**src/rtl/sync_fifo_ext.sv**
```systemverilog
// Single-clock FIFO with arbitrary depth, occupancy count, threshold flags,
// sticky overflow/underflow errors and optional first-word-fall-through reads.
module sync_fifo_ext #(
    parameter int unsigned WIDTH     = 8,
    parameter int unsigned DEPTH     = 16,
    parameter int unsigned FWFT      = 0,
    parameter int unsigned AF_THRESH = 14,
    parameter int unsigned AE_THRESH = 2,
    localparam int unsigned PW       = (DEPTH > 2) ? $clog2(DEPTH) : 1,
    localparam int unsigned CW       = $clog2(DEPTH + 1)
) (
    input  logic             clk,
    input  logic             rst,
    input  logic             wr_en,
    input  logic [WIDTH-1:0] wr_data,
    input  logic             rd_en,
    output logic [WIDTH-1:0] rd_data,
    input  logic             clr_err,
    output logic [CW-1:0]    count,
    output logic             full,
    output logic             empty,
    output logic             almost_full,
    output logic             almost_empty,
    output logic             overflow,
    output logic             underflow
);

    logic [WIDTH-1:0] mem [DEPTH];
    logic [PW-1:0]    wr_ptr;
    logic [PW-1:0]    rd_ptr;
    logic             wr_ok;
    logic             rd_ok;

    // Pointers wrap at DEPTH-1 so non-power-of-two depths never index past the array.
    function automatic logic [PW-1:0] next_ptr(input logic [PW-1:0] p);
        return (p == PW'(DEPTH - 1)) ? '0 : p + PW'(1);
    endfunction

    // Status decodes from the count register only, so no request reaches an output.
    assign full         = (count == CW'(DEPTH));
    assign empty        = (count == '0);
    assign almost_full  = (count >= CW'(AF_THRESH));
    assign almost_empty = (count <= CW'(AE_THRESH));

    assign wr_ok = wr_en && !full;
    assign rd_ok = rd_en && !empty;

    always_ff @(posedge clk) begin
        if (wr_ok) begin
            mem[wr_ptr] <= wr_data;
        end
    end

    always_ff @(posedge clk) begin
        if (rst) begin
            wr_ptr <= '0;
            rd_ptr <= '0;
            count  <= '0;
        end else begin
            if (wr_ok) begin
                wr_ptr <= next_ptr(wr_ptr);
            end
            if (rd_ok) begin
                rd_ptr <= next_ptr(rd_ptr);
            end
            case ({wr_ok, rd_ok})
                2'b10:   count <= count + CW'(1);
                2'b01:   count <= count - CW'(1);
                default: count <= count;
            endcase
        end
    end

    // Sticky errors: a new rejection wins over a simultaneous clear.
    always_ff @(posedge clk) begin
        if (rst) begin
            overflow  <= 1'b0;
            underflow <= 1'b0;
        end else begin
            if (wr_en && full) begin
                overflow <= 1'b1;
            end else if (clr_err) begin
                overflow <= 1'b0;
            end
            if (rd_en && empty) begin
                underflow <= 1'b1;
            end else if (clr_err) begin
                underflow <= 1'b0;
            end
        end
    end

    generate
        if (FWFT != 0) begin : g_fwft
            assign rd_data = empty ? '0 : mem[rd_ptr];
        end else begin : g_reg
            logic [WIDTH-1:0] rd_q;
            always_ff @(posedge clk) begin
                if (rst) begin
                    rd_q <= '0;
                end else if (rd_ok) begin
                    rd_q <= mem[rd_ptr];
                end
            end
            assign rd_data = rd_q;
        end
    endgenerate

endmodule

```
**config.mk**
```make
export PLATFORM = asap7
export DESIGN_NAME = sync_fifo_ext
export DESIGN_NICKNAME = d
export VERILOG_FILES = /design/src/rtl/sync_fifo_ext.sv
export SDC_FILE = /design/constraint.sdc
export NUM_CORES = 1
export LEC_CHECK = 0
export BUFFER_PORTS_ARGS = -buffer_cell BUFx2_ASAP7_75t_R
export CORE_ASPECT_RATIO = 1.1
export CORE_MARGIN = 1
export CORE_UTILIZATION = 62
export CORNER = BC
export DETAILED_ROUTE_END_ITERATION = 6
export PLACE_DENSITY = 0.88
export SLEW_MARGIN = 40
export SYNTH_ARGS = -nofsm -noshare
export SYNTH_HDL_FRONTEND = slang
export SYNTH_SLANG_ARGS = --single-unit
```
**constraint.sdc**
```tcl
# times in ps, capacitances in fF
create_clock -name clk -period 300 [get_ports clk]
set_clock_uncertainty 10 [all_clocks]
set_input_delay 60 -clock clk [delete_from_list [all_inputs] [get_ports clk]]
set_output_delay 60 -clock clk [all_outputs]
set_load 1 [all_outputs]
```
==> impl_metrics.ini, run 1 <==
[outcome]
outcome = finished, final reports clean

[floorplanning]
fp.dieH_um = 15.6
start_util = 0.627
ios = 32
dieArea_um2 = 224
coreArea_um2 = 166
rows = 50
die_w_um = 14.4

[detailed_routing]
ant_nets = 0
vias = 6787
wl_m4_um = 190
dr_wl_m3_um = 993
wl_m2_um = 650
drt_first_iter_violations = 209
drc = 0
top_layer = M5
avgRoutedWirePerCell_um = 2.06
firstDrtPassIters = 4
drt-vias-per-instance = 7.46
wl_um = 1870

[placement]
place.gp.congestion = 0.558
hpwl_um = 1300
io_buffers = 31
pre_cts_slack_ps = 26.5

[clock_tree]
clock-sinks = 151
clkLatencyLatePin_ps = 63
ctsHtreeMaxLevel = 4
cts_root_buffer = BUFx4
postCtsSetupBuffers = 0
cts_made_buffers = 17
path_clk_slew_ps = 12
clockBufferDepth = 2
cts_tree = built

[global_routing]
grt_max_degree = 77
grt_pass1_wl_um = 2960
overflow = 0
gr-usage-all-layers = 0.103
grt_pass1_vias = 6195

[sta]
finalCriticalPeriod_ps = 272
setup_tns_ps = 0
timing.slew.headroom = 0.603
hold_viol = 0
worstMarginPinSlew_ps = 127
max_freq_mhz = 3680
setup_viol = 0
worst_slack_ps = 28.1
finalMaxSlewViolations = 0
rsz0062_at_grt = no
post-route-period-util = 0.906

[synthesis]
ys_ff_latch = 151
synth_area_um2 = 104
yosysUniqueCellTypes = 32
synth_ff_type = DFFHQNx1
yosysSeqAreaShare = 0.422
avgSynthCellArea_um2 = 0.130
synthesis.nets = 815
synth.yosys.warnings = 1
async_reset_ff_frac = 0
syn_inst = 800

[flow_run]
drv_cap = 0

[setup_path]
worstPathArrival_ps = 316
worst_setup_path_end_kind = flip-flop
cp.required_ps = 344
path_class = flip-flop to flip-flop
crit_path_max_fanout = 6
start_kind = flip-flop

[pwr]
power_uw = 2930
ir_drop_uv = 7020
p_leak_uw = 0.0701
p_per_area_nw_per_um2 = 26500

[hold_path]
min_path_type = input pin to flip-flop

[layout]
drive_gt1_frac = 0.302
diodes = 0
synthToLayoutAreaGrowth_pct = 5.69
num-fill-cells = 747
nets = 814
## per-layer routing
layer	vias to the layer above	GRT usage
M4	39	0.0255
M5	0	0.0295
M7	-	0
M6	0	0
M1	2681	-
M2	3627	0.217
M3	440	0.225
## path summary, 6_finish.rpt
kind                               from                endpoint  slack [ps]  depth (start not counted)
setup / recovery  count[1]$_SDFFE_PP0P_   count[3]$_SDFFE_PP0P_          28                         10
hold / removal                      rst  wr_ptr[0]$_SDFFE_PP0P_          13                          4
setup reg to reg  count[1]$_SDFFE_PP0P_   count[3]$_SDFFE_PP0P_          28                         10
hold reg to reg    mem[15][4]$_DFFE_PP_    mem[15][4]$_DFFE_PP_          35                          2
## Yosys cell counts (2+ instances only)
cell type / n / area (um^2)
AND3x1: 6 / 0.525
NAND2x1: 81 / 7.09
INVx1: 77 / 3.37
BUFx12f: 4 / 1.05
AOI221x1: 8 / 1.63
AO32x1: 2 / 0.233
XNOR2x2: 5 / 0.802
DFFHQNx1: 151 / 44.0
AND4x1: 9 / 0.919
AO221x1: 4 / 0.583
OR5x1: 5 / 0.583
BUFx2: 39 / 2.84
OA211x2: 58 / 6.77
AO21x2: 34 / 3.47
OA21x2: 25 / 2.55
AO21x1: 95 / 8.31
OR3x1: 14 / 1.22
OR2x2: 2 / 0.175
AND2x2: 29 / 2.54
AND5x2: 5 / 1.46
OA33x2: 8 / 1.17
NOR2x1: 107 / 9.36
FAx1: 2 / 0.408
BUFx3: 16 / 1.40
BUFx6f: 6 / 0.875
OAI21x1: 2 / 0.233
## repair_timing
action,CTS,global route
hold endpoints to repair,0,1
gates resized for setup,0,0
setup endpoints to repair,0,0
hold buffers,0,1
## power by group
group | leakage, uW | total (uW) | switching, uW | internal [uW]
Sequential | 0.0210 | 1150 | 117 | 1030
Combinational | 0.0438 | 982 | 455 | 527
Clock | 0.00526 | 792 | 291 | 501
Total | 0.0701 | 2930 | 863 | 2060
## placed cells by master, fill, tap and decap left out, drive strengths merged
cell type / n
AO221: 4
AOI21: 1
AO21: 129
NOR2: 107
OR3: 14
OAI21: 2
AND3: 6
XNOR2: 5
AND2: 29
OR5: 5
NAND2: 81
OR2: 2
AOI211: 1
AND4: 10
AND5: 6
FA: 2
OA211: 58
INV: 82
AOI221: 8
OA33: 8
AO32: 2
DFFHQN: 151
BUF: 72
OA21: 25
## worst max-delay path, cell delays in order, from the launching register on
cell and delay, ps:
DFFHQNx1 50, AND4x2 38, AO21x1 26, AND2x2 24, FAx1 18, INVx1 17
FAx1 19, INVx1 9, OR3x1 15, AND4x1 22, AO21x1 12
## cell type report
type	count	area [um^2]	area share
Sequential cell	151	44.0	0.400
Tap cell	100	2.92	0.0265
Clock buffer	26	5.32	0.0483
Timing Repair Buffer	46	3.67	0.0333
Clock inverter	4	0.292	0.00265
Inverter	78	3.43	0.0311
Multi-Input combinational cell	505	50.5	0.459
## sequential cells by signal, indices dropped and copies added (netlist names)
signal / cells
overflow: 1
underflow: 1
count: 5
rd_data: 8
mem: 128
rd_ptr: 4
wr_ptr: 4
## stage by stage
step,util,hold WS [ps],instances,instance area (um^2)
2_1_floorplan,-,34.0,800,104
4_1_cts,0.663,1.05,909,110
6_report,0.663,13.1,910,110
5_1_grt,0.663,11.2,910,110
3_5_place_dp,0.629,34.8,879,105
3_3_place_gp,0.629,35.0,879,105
## cells by family (layout without fill, tap and decap cells)
kind of cell | Yosys count | in the layout | share of synthesized area
AND/OR/NAND/NOR | 260 | 260 | 0.231
XOR/XNOR | 5 | 5 | 0.00769
adder cells (fa/ha/maj) | 2 | 2 | 0.00391
buffers and inverters | 144 | 154 | 0.0931
AO/OA/AOI/OAI | 238 | 238 | 0.242
flip-flops | 151 | 151 | 0.422
No activity file was read; power rests on OpenSTA's default activity.
==> run 2, diff against run 1 <==
--- a/config.mk
+++ b/config.mk
@@ -6,7 +6,7 @@
 export NUM_CORES = 1
 export LEC_CHECK = 0
 export BUFFER_PORTS_ARGS = -buffer_cell BUFx2_ASAP7_75t_R
-export CORE_ASPECT_RATIO = 1.1
+export CORE_ASPECT_RATIO = 0.6
 export CORE_MARGIN = 1
 export CORE_UTILIZATION = 62
 export CORNER = BC
==> impl_metrics.ini, run 2 (synthesis gave the netlist of run 1 again) <==
[sta]
max_freq_mhz = 3540
finalCriticalPeriod_ps = 282
timing.slew.headroom = 0.574
hold_viol = 0
finalMaxSlewViolations = 0
rsz0062_at_grt = no
worstMarginPinSlew_ps = 136
post-route-period-util = 0.941
setup_tns_ps = 0
timing.hold.ws_ps = 4.47
setup_viol = 0

[placement]
io_buffers = 31
place.gp.congestion = 0.583
hpwl_um = 1440
dp_cells = 852

[setup_path]
worst_setup_path_end_kind = flip-flop
slowest_stage = DFFHQNx1
start_kind = flip-flop
crit_family = simple AND/OR/NAND/NOR gates
reg2regPathDepth = 10
r2r_start = count[1]$_SDFFE_PP0P_
cp-endpoint = count[3]$_SDFFE_PP0P_
cpPeakStageDelay_ps = 52
rrSetupSlack_ps = 18
r2r-end = count[3]$_SDFFE_PP0P_
cp_num_buf_inv = 2
path_class = flip-flop to flip-flop
worstPathArrival_ps = 327
crit_chain = AND4x2 -> AO21x1 -> AND2x2 -> FAx1 -> INVx1 -> FAx1 -> INVx1 -> OR3x1 -> AND4x1 -> AO21x1
cp.required_ps = 344
cp_num_cells = 10
crit_path_max_fanout = 6
crit_path_start = count[1]$_SDFFE_PP0P_

[outcome]
outcome = finished, final reports clean

[layout]
top_register = mem
register_area_um2 = 44.0
drive_gt1_frac = 0.304
multi_input_area_um2 = 50.5
synthToLayoutAreaGrowth_pct = 6.49
mostFrequentLayoutCells = DFFHQNx1 (150), NOR2x1 (107), AO21x1 (95)
finalNonFillerCells = 884
num-fill-cells = 702
largest_reg_flops = 128
layout_commonest_cell = DFFHQNx1
nets = 814
diodes = 0

[hold_path]
min_path_type = input pin to flip-flop

[detailed_routing]
drt-vias-per-instance = 8.12
wl_um = 2110
drt_first_iter_violations = 188
drc = 0
vias = 7175
wl_m2_um = 793
dr_wl_m3_um = 924
ant_nets = 0
wl_m4_um = 350
avgRoutedWirePerCell_um = 2.38
firstDrtPassIters = 4

[clock_tree]
cts_made_buffers = 17
hold_buffers = 0
ctsHtreeMaxLevel = 4
ctsResizeCount = 0
cts_root_buffer = BUFx4
clkLatencyLatePin_ps = 66
path_clk_slew_ps = 14
cts_tree = built
clock-sinks = 151
postCtsSetupBuffers = 0
clockBufferDepth = 2

[floorplanning]
ios = 32
die_w_um = 18.7
rows = 36
start_util = 0.643
coreArea_um2 = 162
dieArea_um2 = 226
fp.dieH_um = 12.0

[global_routing]
grt_max_degree = 68
grt_pass1_vias = 6378
overflow = 0
gr-usage-all-layers = 0.115
grt_pass1_wl_um = 3280

[flow_run]
drv_cap = 0

[pwr]
p_per_area_nw_per_um2 = 27800
power_uw = 3090
ir_drop_uv = 11300
p_leak_uw = 0.0715
-- run 2: cell count changes in the layout (fill, tap and decap cells not counted) --
| cell | previous run | this run |
|---|---|---|
| BUFx24 | 2 | 5 |
| INVx3 | 4 | 1 |
| BUFx2 | 34 | 32 |
| CKINVDCx5p33 | 0 | 2 |
| INVx5 | 0 | 2 |
| BUFx12 | 3 | 2 |
| BUFx3 | 12 | 13 |
| BUFx4f | 2 | 1 |
| INVx6 | 0 | 1 |
-- run 2: per-layer routing --
metal,vias to the layer above,share of wire,track usage
M2,3846,0.38,0.292
M7,-,0,0
M1,2683,-,-
M6,0,0.0014,0
M4,72,0.17,0.0507
M5,4,0.016,0.0210
M3,570,0.44,0.202
-- run 2: metrics by stage --
stage	cell area (um^2)	setup slack, ps	util
after floorplan	104	19.5	-
after global placement	104	29.7	0.640
after detailed placement	104	21.7	0.640
after CTS	111	25.6	0.685
after global routing	111	13.7	0.685
final	111	17.7	0.685
-- run 2: report_power, final --
group	total, uW	internal (uW)	switching (uW)
clock network	942	609	333
logic	987	525	462
registers	1160	1030	129
total	3090	2170	924
-- run 2: tightest hold or removal path, delay by kind of cell --
family | cells | cell delay (ps)
buffers and inverters | 2 | 17
and+or+nand+nor | 1 | 11
-- run 2: worst min-delay path by stage --
stage,slack [ps],end,depth (start not counted),startpoint
2_1_floorplan,34,mem[15][6]$_DFFE_PP_,2,mem[15][6]$_DFFE_PP_
3_3_place_gp,35,mem[11][5]$_DFFE_PP_,2,mem[11][5]$_DFFE_PP_
3_5_place_dp,35,mem[11][3]$_DFFE_PP_,2,mem[11][3]$_DFFE_PP_
4_1_cts,3,wr_ptr[0]$_SDFFE_PP0P_,3,rst
5_1_grt,1,wr_ptr[0]$_SDFFE_PP0P_,3,rst
6_report,4,wr_ptr[0]$_SDFFE_PP0P_,3,rst
-- run 2: layout make-up --
cell class	count	area share
clock buffers	26	0.0559
clock inverters	6	0.00932
inverters	78	0.0309
multi-input cells	505	0.455
flip-flops and latches	151	0.397
well taps	72	0.0189
repair buffers	46	0.0332
==> run 3, diff against run 2 <==
==> constraint.sdc (replaced) <==
# times in ps, capacitances in fF
create_clock -name clk -period 270 [get_ports clk]
set_clock_uncertainty 10 [all_clocks]
set_input_delay 54 -clock clk [delete_from_list [all_inputs] [get_ports clk]]
set_output_delay 54 -clock clk [all_outputs]
set_load 1 [all_outputs]
==> impl_metrics.ini, run 3 (synthesis gave the netlist of run 1 again) <==
[layout]
num-fill-cells = 730
synthToLayoutAreaGrowth_pct = 7.27
top_register = mem
diodes = 0
layout_commonest_cell = DFFHQNx1
register_area_um2 = 44.1
finalNonFillerCells = 896
drive_gt1_frac = 0.318
multi_input_area_um2 = 50.8
nets = 826
mostFrequentLayoutCells = DFFHQNx1 (148), NOR2x1 (107), AO21x1 (95)
largest_reg_flops = 128

[hold_path]
min_path_type = input pin to flip-flop

[placement]
hpwl_um = 1360
dp_cells = 863
pre_cts_slack_ps = 3.47
io_buffers = 31
place.gp.congestion = 0.595

[detailed_routing]
wl_um = 2040
firstDrtPassIters = 4
ant_nets = 0
drt_first_iter_violations = 231
drt-vias-per-instance = 7.87
vias = 7050
avgRoutedWirePerCell_um = 2.27
drc = 0

[sta]
hold_viol = 0
post-route-period-util = 0.963
setup_tns_ps = 0
timing.hold.ws_ps = 8.92
worstMarginPinSlew_ps = 122
worst_slack_ps = 9.92
rsz0062_at_grt = no
timing.slew.headroom = 0.617
setup_viol = 0
max_freq_mhz = 3840
finalMaxSlewViolations = 0
finalCriticalPeriod_ps = 260

[setup_path]
start_kind = flip-flop
cp_num_buf_inv = 2
crit_chain = AND4x2 -> AO21x1 -> AND2x4 -> FAx1 -> INVx1 -> FAx1 -> INVx1 -> OR3x1 -> AND4x1 -> AO21x1
path_class = flip-flop to flip-flop
cp.required_ps = 317
crit_family = simple AND/OR/NAND/NOR gates
cpPeakStageDelay_ps = 53
worstPathArrival_ps = 307
slowest_stage = DFFHQNx1
worst_setup_path_end_kind = flip-flop
crit_path_max_fanout = 7

[floorplanning]
ios = 32
dieArea_um2 = 226
die_w_um = 18.7
start_util = 0.643
coreArea_um2 = 162
fp.dieH_um = 12.0
rows = 36

[clock_tree]
postCtsSetupBuffers = 0
cts_tree = built
cts_made_buffers = 17
clockBufferDepth = 2
ctsHtreeMaxLevel = 4
clkLatencyLatePin_ps = 62
path_clk_slew_ps = 13
cts_root_buffer = BUFx4
clock-sinks = 151

[pwr]
ir_drop_uv = 15500
power.internal_uw = 2340
switching_share = 0.302
p_switching_uw = 1010
combPwrFrac = 0.331
clkPwrFrac = 0.284
power_uw = 3350
p_seq_frac = 0.384
p_per_area_nw_per_um2 = 30000
p_leak_uw = 0.0726

[outcome]
outcome = finished, final reports clean

[global_routing]
grt_pass1_wl_um = 3210
grt_max_degree = 58
grt_pass1_vias = 6260
gr-usage-all-layers = 0.111
overflow = 0

[flow_run]
drv_cap = 0
==> run 3: cell types whose count changed in the layout (fill, tap and decap cells not counted), moves of 2 or more <==
cell,previous run,this run
BUFx2,32,34
BUFx3,13,21
BUFx12,2,0
BUFx6f,2,5
DFFHQNx1,150,148
DFFHQNx2,1,3
==> run 3: timing repair <==
item | 4_1_cts | 5_1_grt
endpoints found under the hold margin | 1 | 0
hold buffers | 1 | 0
gates resized for setup | 0 | 1
endpoints found under the setup margin | 0 | 1
==> run 3: worst paths after layout <==
kind | to | start | slack (ps) | cells past startpoint
max | count[3]$_SDFFE_PP0P_ | count[3]$_SDFFE_PP0P_ | 10 | 10
min | wr_ptr[0]$_SDFFE_PP0P_ | rst | 9 | 4
max reg2reg | count[3]$_SDFFE_PP0P_ | count[3]$_SDFFE_PP0P_ | 10 | 10
min reg2reg | mem[7][4]$_DFFE_PP_ | mem[7][4]$_DFFE_PP_ | 36 | 2
==> run 3: cell type report <==
cell class / instances / share of cell area
multi-input cells: 505 / 0.454
flip-flops and latches: 151 / 0.394
clock buffers: 24 / 0.0481
repair buffers: 58 / 0.0438
inverters: 78 / 0.0306
well taps: 72 / 0.0188
clock inverters: 8 / 0.0108
==> run 3: metrics by stage <==
| stage | util | cell area, um^2 |
|---|---|---|
| finish | 0.690 | 112 |
| global route | 0.690 | 112 |
| CTS | 0.690 | 112 |
| detailed placement | 0.649 | 105 |
| global placement | 0.649 | 105 |
| floorplan | - | 105 |
==> run 3: power by group through the flow <==
stage	clock (uW)	sequential (uW)	combinational, uW
floorplan	0	1300	951
finish	952	1290	1110
global route	980	1300	1160
CTS	953	1290	1100
detailed placement	0	1320	1100
global placement	0	1310	1080
==> run 3: worst register-to-register path, delay by kind of cell, from the launching register on <==
kind | cells | stage delay (ps)
adder cells (fa/ha/maj) | 2 | 36
AO/OA/AOI/OAI | 2 | 34
buffers and inverters | 2 | 28
AND/OR/NAND/NOR | 4 | 94
flip-flops | 1 | 53
==> run 3: metal layers <==
layer / vias up / routed length, um / share of wire / track usage
M7: - / 0 / 0 / 0
M6: 0 / 0 / 0 / 0
M5: 0 / 37 / 0.018 / 0.0223
M4: 47 / 282 / 0.14 / 0.0263
M3: 522 / 928 / 0.46 / 0.203
M2: 3774 / 790 / 0.39 / 0.292
M1: 2707 / - / - / -
